--- config.mk ---
export PLATFORM = ihp-sg13g2
export DESIGN_NAME = lsu_bus_adapter_flat
export DESIGN_NICKNAME = d
export VERILOG_FILES = /design/src/rtl/lsu_bus_adapter_if.sv /design/src/rtl/lsu_bus_adapter.sv /design/src/flat_wrapper.sv
export SDC_FILE = /design/constraint.sdc
export NUM_CORES = 1
export LEC_CHECK = 0
export BUFFER_PORTS_ARGS = -buffer_cell sg13g2_buf_2
export CAP_MARGIN = 10
export CORE_ASPECT_RATIO = 0.8
export CORE_MARGIN = 20
export CORE_UTILIZATION = 57
export DETAILED_ROUTE_END_ITERATION = 10
export MAX_ROUTING_LAYER = Metal4
export PLACE_DENSITY = 0.88
export SYNTH_ARGS = -nofsm -noshare
export SYNTH_HDL_FRONTEND = slang
export SYNTH_SLANG_ARGS = --single-unit
--- constraint.sdc ---
create_clock -name clk -period 2.8 [get_ports clk]
set_input_delay 0.42 -clock clk [delete_from_list [all_inputs] [get_ports clk]]
set_output_delay 0.42 -clock clk [all_outputs]
set_load 0.02 [all_outputs]
--- src/rtl/lsu_bus_adapter_if.sv ---
// Core-side request/response and bus-side valid/ready signals of the LSU bus adapter.
// "master" is the adapter's view; "slave" is the view of the core/bus environment.
interface lsu_bus_adapter_if #(
  parameter int XLEN       = 32,
  parameter int ADDR_WIDTH = 32
);
  localparam int NB = XLEN / 8;

  logic                  io_req_valid;
  logic                  io_req_store;
  logic [1:0]            io_req_size;
  logic                  io_req_signed;
  logic [ADDR_WIDTH-1:0] io_req_addr;
  logic [XLEN-1:0]       io_req_wdata;
  logic                  io_stall;
  logic                  io_resp_valid;
  logic [XLEN-1:0]       io_resp_rdata;
  logic                  io_fault;
  logic [1:0]            io_fault_cause;

  logic                  io_bus_req_valid;
  logic                  io_bus_req_ready;
  logic [ADDR_WIDTH-1:0] io_bus_addr;
  logic                  io_bus_we;
  logic [NB-1:0]         io_bus_mask;
  logic [XLEN-1:0]       io_bus_wdata;
  logic                  io_bus_resp_valid;
  logic                  io_bus_resp_err;
  logic [XLEN-1:0]       io_bus_rdata;

  modport master (
    input  io_req_valid, io_req_store, io_req_size, io_req_signed, io_req_addr, io_req_wdata,
    output io_stall, io_resp_valid, io_resp_rdata, io_fault, io_fault_cause,
    output io_bus_req_valid, io_bus_addr, io_bus_we, io_bus_mask, io_bus_wdata,
    input  io_bus_req_ready, io_bus_resp_valid, io_bus_resp_err, io_bus_rdata
  );

  modport slave (
    output io_req_valid, io_req_store, io_req_size, io_req_signed, io_req_addr, io_req_wdata,
    input  io_stall, io_resp_valid, io_resp_rdata, io_fault, io_fault_cause,
    input  io_bus_req_valid, io_bus_addr, io_bus_we, io_bus_mask, io_bus_wdata,
    output io_bus_req_ready, io_bus_resp_valid, io_bus_resp_err, io_bus_rdata
  );
endinterface

--- src/rtl/lsu_bus_adapter.sv ---
// Load/store unit between the core memory stage and a variable-latency valid/ready bus.
// Builds byte lanes/masks, aligns and extends load data, stalls the core, reports faults.
module lsu_bus_adapter #(
  parameter int XLEN       = 32,
  parameter int ADDR_WIDTH = 32,
  parameter int TIMEOUT    = 255
) (
  input logic              clk,
  input logic              rst,
  lsu_bus_adapter_if.master io
);
  localparam int NB = XLEN / 8;
  localparam int LW = $clog2(NB);

  typedef enum logic [1:0] {IDLE, REQ, WAIT, DONE} state_t;

  state_t                state, state_nxt;
  logic [15:0]           cnt;
  logic [ADDR_WIDTH-1:0] addr_q;
  logic                  we_q, sgn_q;
  logic [1:0]            size_q;
  logic [LW-1:0]         lane_q;
  logic [NB-1:0]         mask_q;
  logic [XLEN-1:0]       wdata_q;
  logic                  fault_q;
  logic [1:0]            cause_q;
  logic [XLEN-1:0]       rdata_q;

  logic                  misaligned, latch, timeout_hit;
  logic [LW-1:0]         lane;
  logic [NB-1:0]         mask_base, mask_d;
  logic [2:0]            bytes_m1;
  logic [XLEN-1:0]       wdata_d, shifted, load_d;
  logic                  fin_fault;
  logic [1:0]            fin_cause;
  logic [XLEN-1:0]       fin_rdata;
  int unsigned           src;

  assign timeout_hit = (cnt == 16'(TIMEOUT - 1));

  // Decode the incoming request: alignment, lane, byte mask and replicated store data
  always_comb begin
    lane = io.io_req_addr[LW-1:0];
    case (io.io_req_size)
      2'd0: begin misaligned = 1'b0; mask_base = NB'(1); bytes_m1 = 3'd0; end
      2'd1: begin misaligned = io.io_req_addr[0]; mask_base = NB'(3); bytes_m1 = 3'd1; end
      2'd2: begin misaligned = |io.io_req_addr[1:0]; mask_base = NB'(15); bytes_m1 = 3'd3; end
      default: begin
        misaligned = (XLEN == 32) || (|io.io_req_addr[2:0]);
        mask_base  = NB'(255);
        bytes_m1   = 3'd7;
      end
    endcase
    mask_d  = mask_base << lane;
    wdata_d = '0;
    src     = 0;
    for (int unsigned i = 0; i < NB; i++) begin
      // Wrapping the source byte index repeats the low 2^size bytes on every lane
      src = i & 32'(bytes_m1) & 32'(NB - 1);
      wdata_d[8*i +: 8] = io.io_req_wdata[8*src +: 8];
    end
  end

  // Align the bus read data to the addressed lane and extend to XLEN
  always_comb begin
    shifted = io.io_bus_rdata >> {lane_q, 3'b000};
    case (size_q)
      2'd0:    load_d = sgn_q ? XLEN'($signed(shifted[7:0]))  : XLEN'(shifted[7:0]);
      2'd1:    load_d = sgn_q ? XLEN'($signed(shifted[15:0])) : XLEN'(shifted[15:0]);
      2'd2:    load_d = sgn_q ? XLEN'($signed(shifted[31:0])) : XLEN'(shifted[31:0]);
      default: load_d = shifted;
    endcase
  end

  // State register; reset returns to IDLE from anywhere, mid-transaction included
  always_ff @(posedge clk) begin
    if (!rst) state <= IDLE;
    else      state <= state_nxt;
  end

  // Next-state logic and the completion values loaded on entry to DONE
  always_comb begin
    state_nxt = state;
    latch     = 1'b0;
    fin_fault = 1'b0;
    fin_cause = 2'b00;
    fin_rdata = '0;
    case (state)
      IDLE: if (io.io_req_valid) begin
        if (misaligned) begin
          state_nxt = DONE;
          fin_fault = 1'b1;
          fin_cause = 2'b01;
        end else begin
          state_nxt = REQ;
          latch     = 1'b1;
        end
      end
      REQ: begin
        if (timeout_hit) begin
          state_nxt = DONE;
          fin_fault = 1'b1;
          fin_cause = 2'b11;
        end else if (io.io_bus_req_ready) begin
          state_nxt = WAIT;
        end
      end
      WAIT: begin
        // A response in the final counted cycle still wins over the timeout
        if (io.io_bus_resp_valid) begin
          state_nxt = DONE;
          if (io.io_bus_resp_err) begin
            fin_fault = 1'b1;
            fin_cause = 2'b10;
          end else if (!we_q) begin
            fin_rdata = load_d;
          end
        end else if (timeout_hit) begin
          state_nxt = DONE;
          fin_fault = 1'b1;
          fin_cause = 2'b11;
        end
      end
      DONE:    state_nxt = IDLE;
      default: state_nxt = IDLE;
    endcase
  end

  // Timeout counter: counts cycles spent in REQ and WAIT, zero elsewhere
  always_ff @(posedge clk) begin
    if (!rst)                             cnt <= '0;
    else if (state == REQ || state == WAIT) cnt <= cnt + 16'd1;
    else                                  cnt <= '0;
  end

  // Latched request and completion registers; completion values live only in DONE
  always_ff @(posedge clk) begin
    if (!rst) begin
      addr_q  <= '0;
      we_q    <= 1'b0;
      sgn_q   <= 1'b0;
      size_q  <= 2'b00;
      lane_q  <= '0;
      mask_q  <= '0;
      wdata_q <= '0;
      fault_q <= 1'b0;
      cause_q <= 2'b00;
      rdata_q <= '0;
    end else begin
      if (latch) begin
        addr_q  <= io.io_req_addr & ~ADDR_WIDTH'(NB - 1);
        we_q    <= io.io_req_store;
        sgn_q   <= io.io_req_signed;
        size_q  <= io.io_req_size;
        lane_q  <= lane;
        mask_q  <= mask_d;
        wdata_q <= wdata_d;
      end
      fault_q <= fin_fault;
      cause_q <= fin_cause;
      rdata_q <= fin_rdata;
    end
  end

  assign io.io_stall         = rst & io.io_req_valid & (state != DONE);
  assign io.io_resp_valid    = (state == DONE);
  assign io.io_resp_rdata    = rdata_q;
  assign io.io_fault         = fault_q;
  assign io.io_fault_cause   = cause_q;
  assign io.io_bus_req_valid = (state == REQ);
  assign io.io_bus_addr      = addr_q;
  assign io.io_bus_we        = we_q;
  assign io.io_bus_mask      = mask_q;
  assign io.io_bus_wdata     = wdata_q;
endmodule

--- src/flat_wrapper.sv ---
// flat-port wrapper written by rule: the top's interface ports become plain ports
module lsu_bus_adapter_flat 
#(
  parameter int XLEN       = 32,
  parameter int ADDR_WIDTH = 32,
  parameter int TIMEOUT    = 255
)
  (clk, rst, io_io_req_valid, io_io_req_store, io_io_req_size, io_io_req_signed, io_io_req_addr, io_io_req_wdata, io_io_stall, io_io_resp_valid, io_io_resp_rdata, io_io_fault, io_io_fault_cause, io_io_bus_req_valid, io_io_bus_addr, io_io_bus_we, io_io_bus_mask, io_io_bus_wdata, io_io_bus_req_ready, io_io_bus_resp_valid, io_io_bus_resp_err, io_io_bus_rdata);
  lsu_bus_adapter_if #(.XLEN(XLEN), .ADDR_WIDTH(ADDR_WIDTH)) io_i ();
  input logic clk;
  input logic rst;
  input wire logic [$bits(io_i.io_req_valid)-1:0] io_io_req_valid;
  input wire logic [$bits(io_i.io_req_store)-1:0] io_io_req_store;
  input wire logic [$bits(io_i.io_req_size)-1:0] io_io_req_size;
  input wire logic [$bits(io_i.io_req_signed)-1:0] io_io_req_signed;
  input wire logic [$bits(io_i.io_req_addr)-1:0] io_io_req_addr;
  input wire logic [$bits(io_i.io_req_wdata)-1:0] io_io_req_wdata;
  output wire logic [$bits(io_i.io_stall)-1:0] io_io_stall;
  output wire logic [$bits(io_i.io_resp_valid)-1:0] io_io_resp_valid;
  output wire logic [$bits(io_i.io_resp_rdata)-1:0] io_io_resp_rdata;
  output wire logic [$bits(io_i.io_fault)-1:0] io_io_fault;
  output wire logic [$bits(io_i.io_fault_cause)-1:0] io_io_fault_cause;
  output wire logic [$bits(io_i.io_bus_req_valid)-1:0] io_io_bus_req_valid;
  output wire logic [$bits(io_i.io_bus_addr)-1:0] io_io_bus_addr;
  output wire logic [$bits(io_i.io_bus_we)-1:0] io_io_bus_we;
  output wire logic [$bits(io_i.io_bus_mask)-1:0] io_io_bus_mask;
  output wire logic [$bits(io_i.io_bus_wdata)-1:0] io_io_bus_wdata;
  input wire logic [$bits(io_i.io_bus_req_ready)-1:0] io_io_bus_req_ready;
  input wire logic [$bits(io_i.io_bus_resp_valid)-1:0] io_io_bus_resp_valid;
  input wire logic [$bits(io_i.io_bus_resp_err)-1:0] io_io_bus_resp_err;
  input wire logic [$bits(io_i.io_bus_rdata)-1:0] io_io_bus_rdata;
  assign io_i.io_req_valid = io_io_req_valid;
  assign io_i.io_req_store = io_io_req_store;
  assign io_i.io_req_size = io_io_req_size;
  assign io_i.io_req_signed = io_io_req_signed;
  assign io_i.io_req_addr = io_io_req_addr;
  assign io_i.io_req_wdata = io_io_req_wdata;
  assign io_io_stall = io_i.io_stall;
  assign io_io_resp_valid = io_i.io_resp_valid;
  assign io_io_resp_rdata = io_i.io_resp_rdata;
  assign io_io_fault = io_i.io_fault;
  assign io_io_fault_cause = io_i.io_fault_cause;
  assign io_io_bus_req_valid = io_i.io_bus_req_valid;
  assign io_io_bus_addr = io_i.io_bus_addr;
  assign io_io_bus_we = io_i.io_bus_we;
  assign io_io_bus_mask = io_i.io_bus_mask;
  assign io_io_bus_wdata = io_i.io_bus_wdata;
  assign io_i.io_bus_req_ready = io_io_bus_req_ready;
  assign io_i.io_bus_resp_valid = io_io_bus_resp_valid;
  assign io_i.io_bus_resp_err = io_io_bus_resp_err;
  assign io_i.io_bus_rdata = io_io_bus_rdata;
  lsu_bus_adapter #(.XLEN(XLEN), .ADDR_WIDTH(ADDR_WIDTH), .TIMEOUT(TIMEOUT)) u_core (.clk(clk), .rst(rst), .io(io_i));
endmodule
==> reports/metrics.cfg <==
[global_routing]
grt_first_pass_wirelength_um = 42900
grt.overflow.total = 0
grt_max_degree = 17
antenna_found_initial = 0
grt_util_all_layers = 0.156
grt_pass1_vias = 6103

[floorplan]
die_h_um = 167
start_util = 0.599
rows = 32
nWellTaps = 0
die_area_um2 = 33200
coreArea_um2 = 19200
ios = 213
die_w_um = 199

[synthesis]
synth.most_common_cell = dfrbpq_1
synthTopCellsByArea = dfrbpq_1, mux2_1, o21ai_1, a21oi_1, nand3_1
synth_cell_types = 34
ys_warn_count = 1
syn_area_um2 = 11500
synthCells = 650
yosys.area.top_type = dfrbpq_1
synth_top_cell_area_share = 0.534
ys_ff_latch = 125
ys.flop_type = dfrbpq_1
synth_commonest_cells = dfrbpq_1, o21ai_1, a21oi_1
avgSynthCellArea_um2 = 17.7
ys_seq_area_frac = 0.534

[sta]
rsz0062_at_grt = no
skew_ns = 0.00639
max_slew_margin = 0.844
finalHoldViolCount = 0
final.min_clock_period_ns = 1.58
drv_slew = 0
tightest_slew_ns = 0.391
fin_crit_sh = 0.563
finalSetupViolations = 0
max_freq_mhz = 634
setup_slack_ns = 1.22
fanout_violations = 1
tns_ns = 0

[clock_network]
clk_latency_ns = 0.37
cts_tree = done
cts.sinks = 125
cts-hold-fix-buffers = 0
postCtsSetupBuffers = 0
clkTransAtPathRegs_ns = 0.02
cts_buffers = 49
cts_root_buf = buf_8
cts.repair.resized = 0
h-tree-depth = 5
clockBufferDepth = 3

[hold_path]
worstHoldStart = io_io_req_addr[19]
holdCritPathClass = input port to flop

[pwr]
p_seq_frac = 0.471
clockPowerShare = 0.439
total_power_w = 0.00541
power_density_nw_per_um2 = 344
p_leak_nw = 345
power.internal_w = 0.00440
swShare = 0.187
p_switching_w = 0.00101
power_frac_comb = 0.091
peakVddDrop_v = 0.00646

[flow_run]
max-cap-violations = 0

[setup_path]
worst_ep_arrival_time_ns = 1.79
critical_path_buf_inv_count = 3
crit_chain = nor2_1 -> and2_1 -> buf_1 -> buf_1 -> buf_1 -> a21oi_1 -> nor3_1
path_max_fanout = 8
cp.required_ns = 3.02
end_kind = flop
critPathTopFamily = buffers and inverters
worstSetupStartpoint = u_core.state[0]$_SDFFE_PN0P_
critPathKind = flop to flop
start_kind = flop
slowest_stage = and2_1
crit_top_cell = buf_1
cpPeakStageDelay_ns = 0.25
rr_startpoint = u_core.state[0]$_SDFFE_PN0P_

[route]
via_count = 5925
drc = 0
ant_nets = 0
drt_iter0_drc = 304
dr.pass1.iters = 4
post_drt_wl_per_cell_um = 27.1
routed_wl_um = 28400
via_per_inst = 5.66

[cells_and_area]
final.fill_count = 688
layout-drive-gt1-share = 0.254
layout.nets = 1152
antenna_cells = 0
fin_area_um2 = 15700
synthToLayoutAreaGrowth_pct = 37.2

[run_status]
status = complete, but fails checks
violations = fanout limit

[placed_design]
io_buffers = 210
place_ws_ns = 1.05
placed_cell_area_um2 = 14200
hpwlAfterDp_um = 21800
globalplace.congestion = 0.772

[tightest hold or removal path: cells and delay by family]
kind / cells / cell delay, ns
AOI/OAI and AO/OA: 1 / 0.05
and+or+nand+nor: 1 / 0.03
buffers and inverters: 1 / 0.06
[layer usage]
metal	wire (um)	share of wire	vias up	track usage
Metal1	-	-	3082	-
Metal2	14700	0.52	2705	0.277
Metal3	13100	0.46	138	0.184
Metal4	545	0.019	0	0
Metal5	0	0	-	-
[stage by stage]
stage	instances	hold slack [ns]	utilization
finish	1047	0.231	0.822
floorplan	775	0.290	-
CTS	1047	0.216	0.822
global route	1047	0.217	0.822
detailed placement	995	0.286	0.743
global placement	995	0.287	0.743
[final cells by class]
class                           instances  area, um2  share of cell area
Sequential cell                       125       6120               0.389
Clock buffer                           49       1500              0.0955
Inverter                                8       43.5             0.00276
Tie cell                              127        922              0.0585
Clock inverter                          3       16.3             0.00104
Multi-Input combinational cell        448       4680               0.297
Timing Repair Buffer                  287       2460               0.156
[final timing paths]
kind / slack (ns) / cells after the start / to
max: 1.22 / 7 / u_core.io.io_bus_wdata[18]$_SDFFE_PN0P_
min: 0.23 / 3 / u_core.io.io_bus_addr[19]$_SDFFE_PN0P_
max reg2reg: 1.22 / 7 / u_core.io.io_bus_wdata[18]$_SDFFE_PN0P_
min reg2reg: 0.29 / 2 / u_core.io.io_bus_wdata[21]$_SDFFE_PN0P_
[flip-flops by register name (all words and copies together) (netlist names)]
| name | flops |
|---|---|
| u_core.io.io_bus_wdata | 32 |
| u_core.io.io_resp_rdata | 32 |
| u_core.io.io_bus_addr | 30 |
| u_core.cnt | 16 |
| u_core.io.io_bus_mask | 4 |
| u_core.io.io_fault_cause | 2 |
| u_core.lane_q | 2 |
| u_core.size_q | 2 |
| u_core.state | 2 |
| u_core.io.io_bus_we | 1 |
| u_core.io.io_fault | 1 |
| u_core.sgn_q | 1 |
[kinds of logic (layout without fill, tap and decap cells)]
kind of cell           Yosys count  in the layout  synth area share
AO/OA/AOI/OAI                  194            194             0.159
AND/OR/NAND/NOR                194            194             0.155
flip-flops                     125            125             0.534
buffers and inverters           75            347            0.0579
multiplexers                    48             48            0.0776
XOR/XNOR                        12             12            0.0152
other                            2            127           0.00126
[placed cells by master (no fill, tap or decap), types with 9 or more instances in the layout]
master | synthesis | routed
a21oi_1 | 84 | 84
a22oi_1 | 9 | 9
buf_1 | 35 | 77
buf_16 | 0 | 16
buf_2 | 23 | 210
buf_8 | 3 | 33
dfrbpq_1 | 125 | 125
inv_1 | 8 | 11
mux2_1 | 47 | 47
nand2_1 | 16 | 16
nand3_1 | 61 | 61
nor2_1 | 19 | 19
nor2b_1 | 30 | 30
nor3_1 | 37 | 37
o21ai_1 | 89 | 89
tiehi | 1 | 125
xor2_1 | 9 | 9
[power groups by stage]
stage	combinational [W]	clock, W	sequential [W]
floorplan	0.000270	0	0.00259
global placement	0.000466	0	0.00256
detailed placement	0.000474	0	0.00257
CTS	0.000481	0.00238	0.00255
global route	0.000533	0.00247	0.00255
finish	0.000490	0.00238	0.00255
Power figures use the tool's default switching activity.
